$ cat src/rtl/bmac_pkg.sv
// Shared definitions for the BMAC datapath: default widths and the
// accumulator FSM state encoding.
package bmac_pkg;

    // Default widths used across the BMAC stages.
    localparam int BMAC_IN_WIDTH  = 32;
    localparam int BMAC_OUT_WIDTH = 16;
    localparam int ACC_WIDTH      = 32;

    // Accumulator FSM encoding; the fourth code is unused and recovers to idle.
    localparam logic [1:0] ST_IDLE = 2'd0;
    localparam logic [1:0] ST_ACC  = 2'd1;
    localparam logic [1:0] ST_HOLD = 2'd2;

endpackage : bmac_pkg

$ cat src/rtl/bmac_sat_add.sv
// Combinational signed saturating adder. The sum is formed one bit wider
// than the operands, and results outside the WIDTH-bit signed range
// clamp to the nearest limit, raising the overflow flag.
module bmac_sat_add
    import bmac_pkg::*;
#(
    parameter int WIDTH = 32
) (
    input  logic [WIDTH-1:0] a,
    input  logic [WIDTH-1:0] b,
    output logic [WIDTH-1:0] sum,
    output logic             overflow
);

    logic [WIDTH:0] wide;

    // Widen, add, then clamp when the two top bits of the wide sum disagree.
    always_comb begin
        // NOTE: every output is assigned at the top of the block before any
        // conditional override, so no path leaves a value unassigned and no
        // latch can be inferred; combinational logic uses blocking '='.
        wide     = {a[WIDTH-1], a} + {b[WIDTH-1], b};
        overflow = wide[WIDTH] ^ wide[WIDTH-1];
        sum      = wide[WIDTH-1:0];
        if (overflow) begin
            // The extra top bit carries the true sign of the unclamped sum.
            sum = wide[WIDTH] ? {1'b1, {(WIDTH-1){1'b0}}}
                              : {1'b0, {(WIDTH-1){1'b1}}};
        end
    end

endmodule : bmac_sat_add

$ cat src/rtl/bmac_acc.sv
// Accumulation stage behind BMAC: sums len_in consecutive signed partials
// into one saturated ACC_WIDTH result and hands it downstream over a
// valid/ready handshake. Handshake outputs decode from registered state only.
module bmac_acc
    import bmac_pkg::*;
#(
    parameter int IN_WIDTH  = BMAC_OUT_WIDTH,
    parameter int ACC_WIDTH = bmac_pkg::ACC_WIDTH,
    parameter int LEN_WIDTH = 8
) (
    input  logic                 clk,
    input  logic                 rst,
    input  logic [LEN_WIDTH-1:0] len_in,
    input  logic                 in_valid,
    output logic                 in_ready,
    input  logic [IN_WIDTH-1:0]  in_data,
    output logic                 out_valid,
    input  logic                 out_ready,
    output logic [ACC_WIDTH-1:0] out_data,
    output logic                 out_sat
);

    logic [1:0]           state;
    logic [ACC_WIDTH-1:0] acc;
    logic                 sat;
    logic [LEN_WIDTH-1:0] rem;

    logic                 beat;
    logic                 take;
    logic [ACC_WIDTH-1:0] in_ext;
    logic [ACC_WIDTH-1:0] sum;
    logic                 ovf;

    // Accept while collecting, present while holding; never both at once.
    assign in_ready  = (state != ST_HOLD);
    assign out_valid = (state == ST_HOLD);
    assign beat      = in_valid && in_ready;
    assign take      = out_valid && out_ready;

    // Partials are two's complement, so widen by sign extension.
    assign in_ext = {{(ACC_WIDTH-IN_WIDTH){in_data[IN_WIDTH-1]}}, in_data};

    bmac_sat_add #(
        .WIDTH(ACC_WIDTH)
    ) u_sat_add (
        .a       (acc),
        .b       (in_ext),
        .sum     (sum),
        .overflow(ovf)
    );

    // acc only changes in IDLE/ACC, so it can drive the output directly.
    assign out_data = acc;
    assign out_sat  = sat;

    // FSM, beat counter and accumulator; reset aborts any partial result.
    always_ff @(posedge clk) begin
        // NOTE: state registers use non-blocking '<=' so every register in
        // this block updates from the same pre-edge values.
        if (rst) begin
            state <= ST_IDLE;
            acc   <= '0;
            sat   <= 1'b0;
            rem   <= '0;
        end else begin
            case (state)
                ST_IDLE: begin
                    if (beat) begin
                        // The first beat cannot overflow because ACC_WIDTH > IN_WIDTH.
                        acc <= in_ext;
                        sat <= 1'b0;
                        rem <= len_in - LEN_WIDTH'(1);
                        // A length of zero is treated as a single-beat result.
                        state <= (len_in <= LEN_WIDTH'(1)) ? ST_HOLD : ST_ACC;
                    end
                end
                ST_ACC: begin
                    if (beat) begin
                        acc <= sum;
                        sat <= sat | ovf;
                        rem <= rem - LEN_WIDTH'(1);
                        if (rem == LEN_WIDTH'(1)) begin
                            state <= ST_HOLD;
                        end
                    end
                end
                ST_HOLD: begin
                    if (take) begin
                        state <= ST_IDLE;
                    end
                end
                default: state <= ST_IDLE;
            endcase
        end
    end

endmodule : bmac_acc

$ cat config.mk
export PLATFORM = ihp-sg13g2
export DESIGN_NAME = bmac_acc
export DESIGN_NICKNAME = d
export VERILOG_FILES = /design/src/rtl/bmac_pkg.sv /design/src/rtl/bmac_sat_add.sv /design/src/rtl/bmac_acc.sv
export SDC_FILE = /design/constraint.sdc
export NUM_CORES = 1
export LEC_CHECK = 0
export ABC_AREA = 1
export BUFFER_PORTS_ARGS = -buffer_cell sg13g2_buf_2
export CORE_MARGIN = 24
export CORE_UTILIZATION = 55
export DETAILED_ROUTE_END_ITERATION = 7
export PLACE_DENSITY = 0.79
export SLEW_MARGIN = 20
export SYNTH_ARGS = -nofsm -noshare
export SYNTH_HDL_FRONTEND = slang
export SYNTH_SLANG_ARGS = --single-unit
$ cat constraint.sdc
create_clock -name clk -period 2.2 [get_ports clk]
set_input_delay 0.44 -clock clk [delete_from_list [all_inputs] [get_ports clk]]
set_output_delay 0.44 -clock clk [all_outputs]
set_load 0.01 [all_outputs]
$ cat ihp-sg13g2_excerpts/config.mk
# Excerpt of ihp-sg13g2/config.mk
# A value set with ?= is a default, which the design's own settings replace.
export DONT_USE_CELLS += \
sg13g2_lgcp_1 \
sg13g2_sighold \
sg13g2_slgcp_1 \
sg13g2_dfrbp_2
export MIN_ROUTING_LAYER    ?= Metal2
export MAX_ROUTING_LAYER    ?= Metal5
$ cat ihp-sg13g2_excerpts/tech.lef
# Excerpt of ihp-sg13g2/lef/sg13g2_tech.lef
LAYER Metal1
  TYPE ROUTING ;
  DIRECTION HORIZONTAL ;
  PITCH 0.42 ;
  WIDTH 0.16 ;
END Metal1
LAYER Metal2
  TYPE ROUTING ;
  DIRECTION VERTICAL ;
  PITCH 0.48 ;
  WIDTH 0.20 ;
END Metal2
LAYER Metal3
  TYPE ROUTING ;
  DIRECTION HORIZONTAL ;
  PITCH 0.42 ;
  WIDTH 0.20 ;
END Metal3
LAYER Metal4
  TYPE ROUTING ;
  DIRECTION VERTICAL ;
  PITCH 0.48 ;
  WIDTH 0.20 ;
END Metal4
LAYER Metal5
  TYPE ROUTING ;
  DIRECTION HORIZONTAL ;
  PITCH 0.42 ;
  WIDTH 0.20 ;
END Metal5
# Excerpt of ihp-sg13g2/lef/sg13g2_stdcell.lef
SITE CoreSite
  CLASS CORE ;
  SIZE 0.48 BY 3.78 ;
END CoreSite
$ cat ihp-sg13g2_excerpts/setRC.tcl
# Excerpt of ihp-sg13g2/setRC.tcl
# kohm/um and pF/um, for estimates until the routed wires are extracted.
set_layer_rc -layer Metal2 -resistance 2.53519E-03 -capacitance 1.69121E-04
set_layer_rc -layer Metal3 -resistance 1.54329E-03 -capacitance 1.82832E-04
set_layer_rc -layer Metal4 -resistance 6.31424E-04 -capacitance 1.66454E-04
set_layer_rc -layer Metal5 -resistance 6.84051E-04 -capacitance 8.57431E-05
set_wire_rc -signal -resistance 2.07259E-03 -capacitance 1.73072E-04
set_wire_rc -clock -resistance 2.48603E-03 -capacitance 1.44812E-04
$ cat ihp-sg13g2_excerpts/cells.lib
/* An excerpt, not the whole library; the values are those that the flow read. It holds, for a
   selection of cell families, the type with the most total area after synthesis (run 1). It also
   covers part of the worst setup path after layout (run 1). Delay tables are given for some arcs of
   that path, cut to the rows and columns near its slews and loads. Of an arc's conditions, only
   those that set its delay on the path are kept. Other cells, attributes and tables are omitted. */
/* ihp-sg13g2/lib/sg13g2_stdcell_typ_1p20V_25C.lib */
library (sg13g2_stdcell_typ_1p20V_25C) {
  delay_model : table_lookup;
  capacitive_load_unit (1,pf);
  leakage_power_unit : "1pW";
  time_unit : "1ns";
  voltage_unit : "1V";
  nom_temperature : 25;
  nom_voltage : 1.2;
  operating_conditions (sg13g2_stdcell_typ_1p20V_25C) {
    process : 1;
    temperature : 25;
    voltage : 1.2;
  }
  lu_table_template (TIMING_DELAY_7x7ds1) {
    variable_1 : input_net_transition;
    variable_2 : total_output_net_capacitance;
  }
  cell (sg13g2_a21oi_1) {
    area : 9.072;
    cell_leakage_power : 114.477;
    pin (Y) {
      direction : "output";
      function : "!((A1*A2)+B1)";
    }
    pin (A1) {
      direction : "input";
      capacitance : 0.00301392;
      rise_capacitance : 0.00298592;
      fall_capacitance : 0.00304192;
    }
    pin (A2) {
      direction : "input";
      capacitance : 0.00304949;
      rise_capacitance : 0.00309582;
      fall_capacitance : 0.00300316;
    }
    pin (B1) {
      direction : "input";
      capacitance : 0.00287829;
      rise_capacitance : 0.0029488;
      fall_capacitance : 0.00280779;
    }
  }
  cell (sg13g2_a21oi_2) {
    area : 14.5152;
    pin (Y) {
      direction : "output";
      function : "!((A1*A2)+B1)";
      timing () {
        related_pin : "A1";
        timing_sense : negative_unate;
        timing_type : combinational;
        cell_rise (TIMING_DELAY_7x7ds1) {
          index_1 ("0.0186, 0.0966");
          index_2 ("0.001, 0.0468");
          values ( \
            "0.0426892, 0.17852", \
            "0.0672979, 0.210893" \
          );
        }
      }
    }
    pin (A1) {
      direction : "input";
      capacitance : 0.00581304;
      rise_capacitance : 0.00575811;
      fall_capacitance : 0.00586796;
    }
    pin (A2) {
      direction : "input";
      capacitance : 0.00608028;
      rise_capacitance : 0.00617136;
      fall_capacitance : 0.0059892;
    }
    pin (B1) {
      direction : "input";
      capacitance : 0.00564011;
      rise_capacitance : 0.00578165;
      fall_capacitance : 0.00549856;
    }
  }
  cell (sg13g2_buf_2) {
    area : 9.072;
    pin (X) {
      direction : "output";
      function : "A";
      timing () {
        related_pin : "A";
        timing_sense : positive_unate;
        timing_type : combinational;
        cell_rise (TIMING_DELAY_7x7ds1) {
          index_1 ("0.0186, 0.0966, 0.174");
          index_2 ("0.001, 0.0468, 0.078");
          values ( \
            "0.0560683, 0.126202, 0.169967", \
            "0.0935084, 0.164723, 0.20844", \
            "0.117733, 0.190429, 0.234213" \
          );
        }
      }
    }
    pin (A) {
      direction : "input";
      capacitance : 0.00261926;
      rise_capacitance : 0.002663;
      fall_capacitance : 0.00257552;
    }
  }
  cell (sg13g2_buf_8) {
    area : 23.5872;
    pin (X) {
      direction : "output";
      function : "A";
      timing () {
        related_pin : "A";
        timing_sense : positive_unate;
        timing_type : combinational;
        cell_rise (TIMING_DELAY_7x7ds1) {
          index_1 ("0.0186, 0.0966, 0.174");
          index_2 ("0.001, 0.1872, 0.312");
          values ( \
            "0.0558704, 0.128711, 0.172578", \
            "0.0936785, 0.167695, 0.211413", \
            "0.118276, 0.194256, 0.23788" \
          );
        }
      }
    }
    pin (A) {
      direction : "input";
      capacitance : 0.00856578;
      rise_capacitance : 0.00870885;
      fall_capacitance : 0.00842272;
    }
  }
  cell (sg13g2_dfrbpq_1) {
    area : 48.9888;
    cell_leakage_power : 510.516;
    pin (Q) {
      direction : "output";
      function : "IQ";
    }
    pin (CLK) {
      direction : "input";
      capacitance : 0.00276968;
      rise_capacitance : 0.00296935;
      fall_capacitance : 0.00253673;
    }
    pin (D) {
      direction : "input";
      capacitance : 0.00141962;
      rise_capacitance : 0.00140953;
      fall_capacitance : 0.00142972;
    }
    pin (RESET_B) {
      direction : "input";
      capacitance : 0.00508666;
      rise_capacitance : 0.00509659;
      fall_capacitance : 0.00507838;
    }
    ff (IQ,IQN) {
      clear : "RESET_B'";
      clocked_on : "CLK";
      next_state : "D";
    }
  }
  cell (sg13g2_dfrbpq_2) {
    area : 50.8032;
    pin (Q) {
      direction : "output";
      function : "IQ";
      timing () {
        related_pin : "CLK";
        timing_sense : non_unate;
        timing_type : rising_edge;
        cell_rise (TIMING_DELAY_7x7ds1) {
          index_1 ("0.0186, 0.0966");
          index_2 ("0.001, 0.0468");
          values ( \
            "0.167479, 0.239245", \
            "0.205028, 0.276785" \
          );
        }
      }
    }
    pin (CLK) {
      direction : "input";
      capacitance : 0.00277906;
      rise_capacitance : 0.00297907;
      fall_capacitance : 0.00254571;
    }
    pin (D) {
      direction : "input";
      capacitance : 0.00142328;
      rise_capacitance : 0.00141333;
      fall_capacitance : 0.00143324;
    }
    pin (RESET_B) {
      direction : "input";
      capacitance : 0.00513072;
      rise_capacitance : 0.00514108;
      fall_capacitance : 0.00512209;
    }
    ff (IQ,IQN) {
      clear : "RESET_B'";
      clocked_on : "CLK";
      next_state : "D";
    }
  }
  cell (sg13g2_inv_1) {
    area : 5.4432;
    cell_leakage_power : 63.0032;
    pin (Y) {
      direction : "output";
      function : "!(A)";
    }
    pin (A) {
      direction : "input";
      capacitance : 0.00286745;
      rise_capacitance : 0.0029192;
      fall_capacitance : 0.00281571;
    }
  }
  cell (sg13g2_nand2_2) {
    area : 10.8864;
    cell_leakage_power : 160.595;
    pin (Y) {
      direction : "output";
      function : "!(A*B)";
      timing () {
        related_pin : "A";
        timing_sense : negative_unate;
        timing_type : combinational;
        cell_rise (TIMING_DELAY_7x7ds1) {
          index_1 ("0.0186, 0.0966, 0.174");
          index_2 ("0.001, 0.0468, 0.078");
          values ( \
            "0.0204448, 0.0866931, 0.130066", \
            "0.0389719, 0.129352, 0.17423", \
            "0.0479238, 0.162963, 0.213153" \
          );
        }
        cell_fall (TIMING_DELAY_7x7ds1) {
          index_1 ("0.0186, 0.0966, 0.174, 0.3294");
          index_2 ("0.001, 0.0468, 0.078");
          values ( \
            "0.027759, 0.128487, 0.194985", \
            "0.0486642, 0.169885, 0.237191", \
            "0.0604594, 0.205843, 0.277278", \
            "0.0763355, 0.262417, 0.345925" \
          );
        }
      }
    }
    pin (A) {
      direction : "input";
      capacitance : 0.00559162;
      rise_capacitance : 0.00568422;
      fall_capacitance : 0.00549903;
    }
    pin (B) {
      direction : "input";
      capacitance : 0.00571313;
      rise_capacitance : 0.00595231;
      fall_capacitance : 0.00547395;
    }
  }
  cell (sg13g2_xor2_1) {
    area : 14.5152;
    pin (X) {
      direction : "output";
      function : "(A^B)";
      timing () {
        related_pin : "B";
        timing_sense : positive_unate;
        timing_type : combinational;
        when : "!A";
        cell_rise (TIMING_DELAY_7x7ds1) {
          index_1 ("0.0186, 0.0966, 0.174");
          index_2 ("0.001, 0.0234");
          values ( \
            "0.0748588, 0.203347", \
            "0.106176, 0.236836", \
            "0.127468, 0.258204" \
          );
        }
      }
    }
    pin (A) {
      direction : "input";
      capacitance : 0.00574527;
      rise_capacitance : 0.00581365;
      fall_capacitance : 0.00567688;
    }
    pin (B) {
      direction : "input";
      capacitance : 0.00513561;
      rise_capacitance : 0.00521677;
      fall_capacitance : 0.00505445;
    }
  }
}
**Cells and area after synthesis (run 1), for the excerpt's cell types**

Instances and area:

| library cell | number | total area (µm²) |
|---|---|---|
| dfrbpq_1 | 43 | 2106.5 |
| nand2_2 | 112 | 1219.3 |
| a21oi_1 | 65 | 589.7 |
| inv_1 | 87 | 473.6 |
| a21oi_2 | 32 | 464.5 |
| xor2_1 | 24 | 348.4 |
| buf_8 | 5 | 117.9 |
| types not in the excerpt (18) | 297 | 2614.6 |
| all cells | 665 | 7934.4 |

**Cell delays on the worst setup path of the routed design (run 1)**

Extracted parasitics: loads include the wires, and delays are computed at the effective capacitance, not at the whole load.

- Kind: register to register
- Clock arrival at the launching flip-flop: 0.2390 ns

Arc by arc:

| library cell | pins | edge in and out | wire delay to the input (ns) | slew at the input (ns) | fanout | output load (pF) | cell delay (ns) | output arrival (ns) |
|---|---|---|---|---|---|---|---|---|
| dfrbpq_2 | CLK -> Q | rise -> rise | 0.0000 | 0.0492 | 3 | 0.0235 | 0.2172 | 0.4562 |
| buf_8 | A -> X | rise -> rise | 0.0002 | 0.0594 | 1 | 0.0095 | 0.0790 | 0.5354 |
| xor2_1 | B -> X | rise -> rise | 0.0002 | 0.0203 | 2 | 0.0118 | 0.1374 | 0.6730 |
| nand2_2 | A -> Y | rise -> fall | 0.0002 | 0.1206 | 1 | 0.0065 | 0.0676 | 0.7409 |
| nand2_2 | A -> Y | fall -> rise | 0.0001 | 0.0482 | 2 | 0.0085 | 0.0398 | 0.7807 |
| nand3_1 | A -> Y | rise -> fall | 0.0001 | 0.0319 | 2 | 0.0098 | 0.1024 | 0.8832 |
| nand2_2 | A -> Y | fall -> rise | 0.0001 | 0.1034 | 2 | 0.0095 | 0.0569 | 0.9402 |
| nand3_1 | A -> Y | rise -> fall | 0.0002 | 0.0440 | 2 | 0.0110 | 0.1146 | 1.0549 |
| nand2_2 | A -> Y | fall -> rise | 0.0001 | 0.1126 | 2 | 0.0070 | 0.0534 | 1.1084 |
| nand3_1 | A -> Y | rise -> fall | 0.0001 | 0.0414 | 1 | 0.0087 | 0.0993 | 1.2078 |
| nand2_2 | A -> Y | fall -> rise | 0.0001 | 0.0955 | 2 | 0.0131 | 0.0625 | 1.2704 |
| nand2_2 | A -> Y | rise -> fall | 0.0002 | 0.0488 | 1 | 0.0076 | 0.0516 | 1.3222 |
| [7 not listed] | n/a | n/a | n/a | n/a | n/a | n/a | n/a | n/a |
| nand2_2 | A -> Y | rise -> fall | 0.0000 | 0.0400 | 1 | 0.0061 | 0.0452 | 1.7266 |
| nand2_2 | A -> Y | fall -> rise | 0.0000 | 0.0362 | 2 | 0.0093 | 0.0376 | 1.7643 |
| nand2_2 | A -> Y | rise -> fall | 0.0001 | 0.0416 | 1 | 0.0059 | 0.0453 | 1.8097 |
| nand2_2 | A -> Y | fall -> rise | 0.0000 | 0.0345 | 2 | 0.0105 | 0.0389 | 1.8486 |
| nand2_2 | A -> Y | rise -> fall | 0.0001 | 0.0420 | 2 | 0.0115 | 0.0586 | 1.9072 |
| nand3_1 | A -> Y | fall -> rise | 0.0001 | 0.0497 | 4 | 0.0231 | 0.1054 | 2.0127 |
| buf_8 | A -> X | rise -> rise | 0.0002 | 0.1188 | 4 | 0.0510 | 0.1204 | 2.1332 |
| buf_2 | A -> X | rise -> rise | 0.0010 | 0.0410 | 2 | 0.0184 | 0.0935 | 2.2277 |
| nand2_2 | A -> Y | rise -> fall | 0.0002 | 0.0480 | 1 | 0.0077 | 0.0516 | 2.2795 |
| nand2_2 | B -> Y | fall -> rise | 0.0001 | 0.0434 | 1 | 0.0074 | 0.0422 | 2.3218 |
| nand2_2 | A -> Y | rise -> fall | 0.0001 | 0.0322 | 1 | 0.0077 | 0.0466 | 2.3684 |
| a21oi_2 | A1 -> Y | fall -> rise | 0.0001 | 0.0609 | 1 | 0.0017 | 0.0582 | 2.4267 |

- Data arrival time: 2.4267 ns
- Data required time: 2.3135 ns
- Path slack: -0.1132 ns

==> out/results.tsv, run 1 <==
metric	value	unit
power share of the clock group	0.138	
CTS Sinks	43	
crit-path max FO	4	
Seq/Total Area, Yosys	0.265	
failing checks	setup timing	
Die Footprint	0.0283	sq mm
Sw Pwr	833	uW
Avg Inst Size Synth	11.9	sq um
worst skew pair latency	0.25	ns
Critical Path End Type	flip-flop	
drt initial violations	463	
power density over cell area	256	mW/mm^2
Via density	5.49	
final net count	943	
Final GP Congestion	0.501	
Final ANT Viol Nets	0	
final WL	18.5	mm
Final WS setup	-0.113	ns
Final Hold Viols	0	
LEAKAGE	0.314	uW
core box area	0.0141	sq mm
Post-Place Cells	827	
setup violators final	33	
first-pass GRT wire length	29.8	mm
drt drc	0	
Chip Width	168	um
status	finished, violations left	
Post-Layout Cell Count	918	
layout cell share with drive strength beyond 1	0.289	
htree depth	3	
top cell family by delay on the critical path	simple AND/OR/NAND/NOR gates	
initial antenna violation count	0	
Die Ht	168	um
Worst-path clk slew	0.05	ns
Max stage delay cell, worst path	dfrbpq_2	
Cells after Synth	665	
Routed wire per std cell	20.2	um
RSZ-0062 raised after global routing	true	
most frequent cell on the critical path	nand2_2	
max-fanout violation count	0	
area grow syn2layout	27.8	%
Period minus WS final	2.31	ns
tap cells	0	
Worst slew margin	0.883	
hold buffer count at cts	0	
row cnt	31	
CTS tree	built	
Pint	1760	uW
gr usage total	0.0884	
Root Driver	buf_4	
sw frac	0.321	
setup TNS	-2.57	ns
Fmax	0.432	GHz
sequential share of power	0.466	
path category of the worst min-delay check	reg2reg	
slowest stage delay, CP	0.22	ns
CP bufs+invs	3	
pin count of the biggest net entering global routing	9	
number of global-route vias before repair	4775	
WP data arrival	2.43	ns
maximum vdd drop	4.67	mV
Critical Path RT	2.31	ns
PortBufs	62	
Design Area, Final	0.0101	sq mm
GRT overflow	0	
Seq cells post-synth	43	
Cell variety after synth	25	
Startpoint Class	flip-flop	
Slew @ Worst Pin	0.294	ns
Clock Skew	0.0134	ns
Comb pwr share	0.395	
Max Cap Violations	0	
Vias	5040	
Setup CP Type	reg2reg	
fin crit share	1.05	
Post-Syn Area	0.00793	sq mm
CTS buffer count	9	
Final Max Slew Viols	0	
Starting Density	0.564	
HPWL after DPL	13.7	mm
Yosys warning count	1	
# diodes	0	
Post-DP Area	0.00916	sq mm
final core occ	0.721	
Ports	63	
CTS max path bufs	2	
drt first pass iters	4	
-- path summary, 6_finish.rpt --
check | from | to | slack (ns) | depth (start not counted)
worst min register to register | rem[6] | rem[6] | 0.32 | 2
worst min-delay path | rem[6] | rem[6] | 0.32 | 2
worst max register to register | out_data[1] | out_data[20] | -0.11 | 30
worst max-delay path | out_data[1] | out_data[20] | -0.11 | 30
-- cell usage after synthesis --
| master | count | area, sq um |
|---|---|---|
| and2_1 | 6 | 54.4 |
| nand2b_1 | 20 | 181 |
| nor3_1 | 6 | 54.4 |
| buf_16 | 3 | 136 |
| xnor2_1 | 19 | 276 |
| nor4_1 | 1 | 10.9 |
| buf_1 | 18 | 131 |
| buf_8 | 5 | 118 |
| nor2b_1 | 7 | 63.5 |
| nand3_1 | 20 | 181 |
| a221oi_1 | 2 | 29.0 |
| nand2_2 | 112 | 1220 |
| o21ai_1 | 18 | 163 |
| xor2_1 | 24 | 348 |
| inv_1 | 87 | 474 |
| a21o_1 | 1 | 12.7 |
| tiehi | 1 | 7.26 |
| a21oi_1 | 65 | 590 |
| a21oi_2 | 32 | 464 |
| nor2_1 | 48 | 348 |
| buf_4 | 1 | 14.5 |
| nand2_1 | 120 | 871 |
| nand4_1 | 2 | 21.8 |
| dfrbpq_1 | 43 | 2110 |
| nand2b_2 | 4 | 58.1 |
-- kinds of logic (layout without fill, tap and decap cells) --
group,Yosys count,in the layout,share of synthesized area
compound gates,118,118,0.159
xor+xnor,43,43,0.0787
buf+inv,114,325,0.110
flops,43,43,0.265
other cells,1,43,0.000915
simple gates,346,346,0.386
-- per-stage QoR --
step | power, uW | setup slack (ns) | hold WS, ns
CTS | 2540 | -0.0149 | 0.317
floorplan | 1860 | -0.00246 | 0.284
detailed placement | 2110 | -0.348 | 0.305
global route | 2750 | -0.295 | 0.328
global placement | 2080 | -0.201 | 0.300
finish | 2600 | -0.113 | 0.323
-- tightest hold or removal path, delay by kind of cell (launching register included) --
family                 cells  cell delay [ns]
AO/OA/AOI/OAI              1             0.06
flip-flops                 1             0.19
buffers and inverters      1             0.04
-- repair_timing --
item / in CTS / in global routing
resized for setup: 12 / 29
setup buffers: 71 / 13
setup endpoints to repair: 31 / 33
pin swaps: 9 / 19
-- routing by layer --
layer	global-route usage	wire, um	vias up
Metal3	0.121	7140	232
Metal1	-	-	2555
Metal5	0	0	-
Metal2	0.243	10100	2253
Metal4	0.00474	1290	0
-- power by group through the flow --
stage	logic [uW]	clock network [uW]	registers (uW)
5_1_grt	1130	407	1220
3_5_place_dp	887	0	1220
6_report	1030	359	1210
3_3_place_gp	859	0	1220
2_1_floorplan	641	0	1220
4_1_cts	960	368	1210
-- registers in the layout, indices dropped and copies added (netlist names) --
name	count
out_sat	1
state	2
out_data	32
rem	8
-- cell usage in the layout (no fill, tap or decap), types with 10 or more instances in the layout --
| cell type | n |
|---|---|
| buf_1 | 143 |
| nand2_2 | 135 |
| nand2_1 | 97 |
| inv_1 | 92 |
| a21oi_1 | 64 |
| buf_2 | 64 |
| nor2_1 | 48 |
| tiehi | 43 |
| dfrbpq_1 | 41 |
| a21oi_2 | 33 |
| xor2_1 | 24 |
| nand2b_1 | 20 |
| nand3_1 | 20 |
| xnor2_1 | 19 |
| o21ai_1 | 18 |
| buf_4 | 13 |
| buf_8 | 10 |
-- final cells by class --
class | count | area [sq um]
Multi-Input combinational cell | 507 | 5040
Tie cell | 43 | 312
Fill cell | 688 | 3920
Clock buffer | 9 | 131
Sequential cell | 43 | 2110
Clock inverter | 5 | 27.2
Inverter | 87 | 474
Timing Repair Buffer | 224 | 2050
Note: power is estimated with default switching activity, not from simulation.
==> run 2, diff against run 1 <==
--- a/config.mk
+++ b/config.mk
@@ -11,6 +11,7 @@
 export CORE_UTILIZATION = 55
 export DETAILED_ROUTE_END_ITERATION = 7
 export PLACE_DENSITY = 0.79
+export SKIP_CTS_REPAIR_TIMING = 1
 export SLEW_MARGIN = 20
 export SYNTH_ARGS = -nofsm -noshare
 export SYNTH_HDL_FRONTEND = slang
==> constraint.sdc (replaced) <==
create_clock -name clk -period 2.1 [get_ports clk]
set_input_delay 0.42 -clock clk [delete_from_list [all_inputs] [get_ports clk]]
set_output_delay 0.42 -clock clk [all_outputs]
set_load 0.01 [all_outputs]
==> out/results.tsv, run 2 (synthesized netlist as in run 1, its figures left out) <==
metric	value	unit	change
status	finished, violations left		
failing checks	setup timing		
sequential share of power	0.472		+0.006
Slew @ Worst Pin	0.240	ns	-0.0539 ns
# diodes	0		unchanged
Max stage delay cell, worst path	nor2b_2		
Clock Skew	0.00603	ns	-0.00740 ns
Chip Width	168	um	unchanged
layout cell share with drive strength beyond 1	0.286		-0.00296
final net count	921		-2.3%
power share of the clock group	0.137		about the same
GRT overflow	0		unchanged
crit-path max FO	4		unchanged
Critical Path RT	2.22	ns	-0.09 ns
htree depth	3		unchanged
area of the multi-input gates	0.00501	sq mm	-0.65%
setup violators final	33		unchanged
power density over cell area	269	mW/mm^2	+5.1%
RR Startpoint	out_data[1]		
sw frac	0.314		-0.00630
Pint	1840	uW	+4.2%
Max Cap Violations	0		unchanged
Worst slew margin	0.904		+0.0215
CTS tree	built		
Final GP Congestion	0.510		+1.8%
Startpoint Class	input port		
Die Footprint	0.0283	sq mm	unchanged
slowest stage delay, CP	0.11	ns	-0.11 ns
Vias	4825		-4.3%
max FFs per register	32		unchanged
Fmax	0.420	GHz	
number of global-route vias before repair	4436		-7.1%
DP Worst Slack	-0.371	ns	-0.0235 ns
Final WS setup	-0.282	ns	-0.169 ns
Ports	63		unchanged
Starting Density	0.564		unchanged
path category of the worst min-delay check	reg2reg		
Root Driver	buf_4		
Worst-path clk slew	0.05	ns	about the same
final core occ	0.709		-0.0128
reg2reg end	out_data[4]		
Sw Pwr	842	uW	+1.2%
Setup CP Type	in2reg		
PortBufs	62		unchanged
initial antenna violation count	0		unchanged
most frequent cell on the critical path	buf_1		
Period minus WS final	2.38	ns	
CTS Sinks	43		unchanged
area grow syn2layout	25.6	%	
tap cells	0		unchanged
WHS Endpoint	out_sat		
drt drc	0		unchanged
hold depth	2		unchanged
gr usage total	0.0779		-0.0105
worst hold start	out_sat		
total power draw	2680	uW	+3.2%
commonest non-fill, non-tap cell in the layout	nand2_2		
Comb pwr share	0.391		-0.004
max-fanout violation count	0		unchanged
maximum vdd drop	8.51	mV	+82%
row cnt	31		unchanged
Post-DP Area	0.00917	sq mm	+0.12%
first-pass GRT wire length	26.3	mm	-12%
drt initial violations	347		-25%
worst skew pair latency	0.24	ns	about the same
R2R cell count	28		-6.7%
CTS max path bufs	2		unchanged
Final Max Slew Viols	0		unchanged
LEAKAGE	0.316	uW	+0.63%
Design Area, Final	0.00996	sq mm	-1.8%
commonest non-fill, non-tap cells in the layout	nand2_2 (125), buf_1 (121), nand2_1 (107)		
RSZ-0062 raised after global routing	true		
Via density	5.39		-1.9%
WP data arrival	2.50	ns	+0.07 ns
Fillers	711		+3.3%
reg2reg setup slack	-0.24	ns	-0.13 ns
CTS buffer count	9		unchanged
final WL	17.7	mm	-4.6%
drt first pass iters	4		unchanged
Final Hold Viols	0		unchanged
Die Ht	168	um	unchanged
fin crit share	1.13		
Routed wire per std cell	19.7	um	-2.3%
core box area	0.0141	sq mm	unchanged
setup TNS	-4.13	ns	-1.55 ns
register area	0.00211	sq mm	about the same
HPWL after DPL	13.3	mm	-3.2%
pin count of the biggest net entering global routing	9		unchanged
Critical Path End Type	flip-flop		
Final ANT Viol Nets	0		unchanged
## run 2: cell types whose count changed in the layout (fill, tap and decap cells not counted), moves of 2 or more
cell     before  now
buf_4        13   10
buf_8        10   12
nand2_2     135  125
nand2_1      97  107
buf_1       143  121
## run 2: worst max path at each step
stage,end,start,cells past startpoint
final,out_data[4],in_data[1],29
after global routing,out_data[4],out_data[1],28
after CTS,out_data[14],in_data[1],29
after detailed placement,out_data[14],in_data[1],29
after global placement,out_data[8],in_data[1],29
after floorplan,out_data[19],in_data[1],29
## run 2: metal layers
| metal | GRT usage | up-vias | routed length (um) |
|---|---|---|---|
| Metal1 | - | 2507 | - |
| Metal2 | 0.216 | 2120 | 9800 |
| Metal3 | 0.108 | 196 | 6680 |
| Metal4 | 0.000633 | 2 | 1210 |
| Metal5 | 0 | - | 2 |
## run 2: critical path: cells and delay by family
| kind | cells | cell delay [ns] |
|---|---|---|
| simple gates | 8 | 0.53 |
| compound gates | 2 | 0.15 |
| buf+inv | 19 | 1.39 |
## run 2: stage by stage
step                      cells  hold WS (ns)
after CTS                   851         0.306
after floorplan             707         0.284
after global placement      837         0.290
final                       896         0.307
after global routing        896         0.321
after detailed placement    837         0.292
## run 2: cell type report
type / instances / area share
Timing Repair Buffer: 202 / 0.191
Sequential cell: 43 / 0.212
Clock buffer: 9 / 0.0131
Inverter: 87 / 0.0477
Clock inverter: 5 / 0.00273
Multi-Input combinational cell: 507 / 0.503
Tie cell: 43 / 0.0313
## run 2: power groups by stage
stage / registers, uW / logic, uW / clock network (uW)
after detailed placement: 1280 / 913 / 0
final: 1270 / 1050 / 367
after global routing: 1270 / 1150 / 422
after floorplan: 1280 / 675 / 0
after global placement: 1270 / 887 / 0
after CTS: 1260 / 918 / 387
==> run 3, diff against run 2 <==
--- a/config.mk
+++ b/config.mk
@@ -7,10 +7,12 @@
 export LEC_CHECK = 0
 export ABC_AREA = 1
 export BUFFER_PORTS_ARGS = -buffer_cell sg13g2_buf_2
+export CELL_PAD_IN_SITES_DETAIL_PLACEMENT = 1
+export CELL_PAD_IN_SITES_GLOBAL_PLACEMENT = 1
 export CORE_MARGIN = 24
-export CORE_UTILIZATION = 55
+export CORE_UTILIZATION = 41
 export DETAILED_ROUTE_END_ITERATION = 7
-export PLACE_DENSITY = 0.79
+export PLACE_DENSITY_LB_ADDON = 0.1
 export SKIP_CTS_REPAIR_TIMING = 1
 export SLEW_MARGIN = 20
 export SYNTH_ARGS = -nofsm -noshare
==> out/results.tsv, run 3 (synthesized netlist as in run 1, its figures left out) <==
metric	value	unit	change
status	finished, violations left		
failing checks	setup timing		
fin crit share	1.12		-0.0139
CTS Sinks	43		unchanged
Final Max Slew Viols	0		unchanged
initial antenna violation count	0		unchanged
RSZ-0062 raised after global routing	true		
drt initial violations	197		-43%
Slew @ Worst Pin	0.315	ns	+0.0748 ns
Critical Path End Type	flip-flop		
Final GP Congestion	0.495		-3.0%
area of the multi-input gates	0.00504	sq mm	+0.65%
area grow syn2layout	26.6	%	
pin count of the biggest net entering global routing	9		unchanged
CP bufs+invs	3		-16
Post-Layout Cell Count	873		-2.6%
Vias	4545		-5.8%
Final WS setup	-0.253	ns	+0.0291 ns
Ports	63		unchanged
Post-Place Cells	838		+0.12%
Startpoint Class	input port		
# diodes	0		unchanged
Via density	5.21		-3.3%
Routed wire per std cell	21.8	um	+10%
Final ANT Viol Nets	0		unchanged
final net count	898		-2.5%
Chip Width	187	um	+11%
drt first pass iters	4		unchanged
top cell family by delay on the critical path	simple AND/OR/NAND/NOR gates		
DP Worst Slack	-0.420	ns	-0.0486 ns
DRT Metal2 WL	11.2	mm	+14%
Design Area, Final	0.0100	sq mm	+0.80%
wire length on Metal3	7.62	mm	+14%
core box area	0.0189	sq mm	+34%
htree depth	3		unchanged
Critical Path RT	2.16	ns	-0.06 ns
max FFs per register	32		unchanged
CTS max path bufs	2		unchanged
maximum vdd drop	2.77	mV	-67%
register area	0.00211	sq mm	about the same
LEAKAGE	0.513	uW	+62%
Max stage delay cell, worst path	xor2_1		
slowest stage delay, CP	0.14	ns	+0.03 ns
CTS buffer count	9		unchanged
PortBufs	62		unchanged
drt drc	0		unchanged
path category of the worst min-delay check	reg2reg		
final WL	19.0	mm	+7.6%
commonest non-fill, non-tap cells in the layout	nand2_2 (133), nand2_1 (99), buf_1 (94)		
WP data arrival	2.41	ns	-0.09 ns
Worst-path clk slew	0.03	ns	-0.02 ns
Fillers	1477		+110%
Die Ht	187	um	+11%
commonest non-fill, non-tap cell in the layout	nand2_2		
Post-DP Area	0.00926	sq mm	+1.0%
Die Footprint	0.0350	sq mm	+24%
setup violators final	33		unchanged
layout cell share with drive strength beyond 1	0.305		+0.0190
GRT overflow	0		unchanged
CTS tree	built		
gr usage total	0.0733		-0.00469
Setup CP Type	in2reg		
Root Driver	buf_8		
Worst slew margin	0.874		-0.0298
Final Hold Viols	0		unchanged
Clock Skew	0.00443	ns	-0.00160 ns
Fmax	0.425	GHz	+1.2%
wire length on Metal4	253	um	-79%
number of global-route vias before repair	4710		+6.2%
crit-path max FO	4		unchanged
power density over cell area	288	mW/mm^2	+7.0%
Period minus WS final	2.35	ns	-0.0291 ns
worst skew pair latency	0.18	ns	-0.06 ns
Starting Density	0.420		-0.144
most frequent cell on the critical path	nand2_2		
first-pass GRT wire length	29.6	mm	+13%
row cnt	36		+16%
HPWL after DPL	15.3	mm	+15%
tap cells	0		unchanged
max-fanout violation count	0		unchanged
Max Cap Violations	0		unchanged
Hold WS	0.294	ns	-0.0124 ns
## run 3: changes by cell type in the layout (fill, tap and decap cells not counted), moves of 2 or more
cell | before | now
a21oi_2 | 33 | 35
buf_4 | 10 | 2
buf_1 | 121 | 94
nand2_2 | 125 | 133
buf_16 | 3 | 6
nand2_1 | 107 | 99
a21oi_1 | 64 | 62
buf_8 | 12 | 22
## run 3: where the power goes
part           internal [uW]  switching [uW]  total, uW
sequential              1210            53.1       1270
combinational            467             583       1050
clock                    322             250        573
## run 3: path summary, 6_finish.rpt
check | startpoint | end | slack (ns) | depth (start not counted)
setup reg to reg | out_data[1] | out_data[27] | -0.22 | 29
hold / removal | out_sat | out_sat | 0.29 | 2
hold reg to reg | out_sat | out_sat | 0.29 | 2
setup / recovery | in_data[1] | out_data[27] | -0.25 | 30
## run 3: layout make-up
| cell class | instances | area share |
|---|---|---|
| multi-input cells | 507 | 0.502 |
| flip-flops and latches | 43 | 0.210 |
| repair buffers | 179 | 0.186 |
| inverters | 87 | 0.0472 |
| tie cells | 43 | 0.0311 |
| clock buffers | 9 | 0.0211 |
| clock inverters | 5 | 0.00271 |
## run 3: worst register-to-register path: cells and delay by family, from the launching register on
family | cells | stage delay [ns]
simple gates | 24 | 1.43
compound gates | 2 | 0.17
buf+inv | 2 | 0.21
flops | 1 | 0.22
xor+xnor | 1 | 0.18
## run 3: routing by layer
metal,share of wire,vias to the layer above,GRT usage
Metal4,0.013,0,0
Metal2,0.59,2034,0.197
Metal5,0,-,0
Metal1,-,2468,-
Metal3,0.40,43,0.107
## run 3: per-stage QoR
stage	total power (uW)	utilization	setup TNS (ns)
floorplan	1950	-	-2.26
global placement	2190	0.491	-9.19
detailed placement	2230	0.491	-12.32
CTS	2810	0.503	-6.03
global route	3070	0.532	-13.07
finish	2890	0.532	-6.99
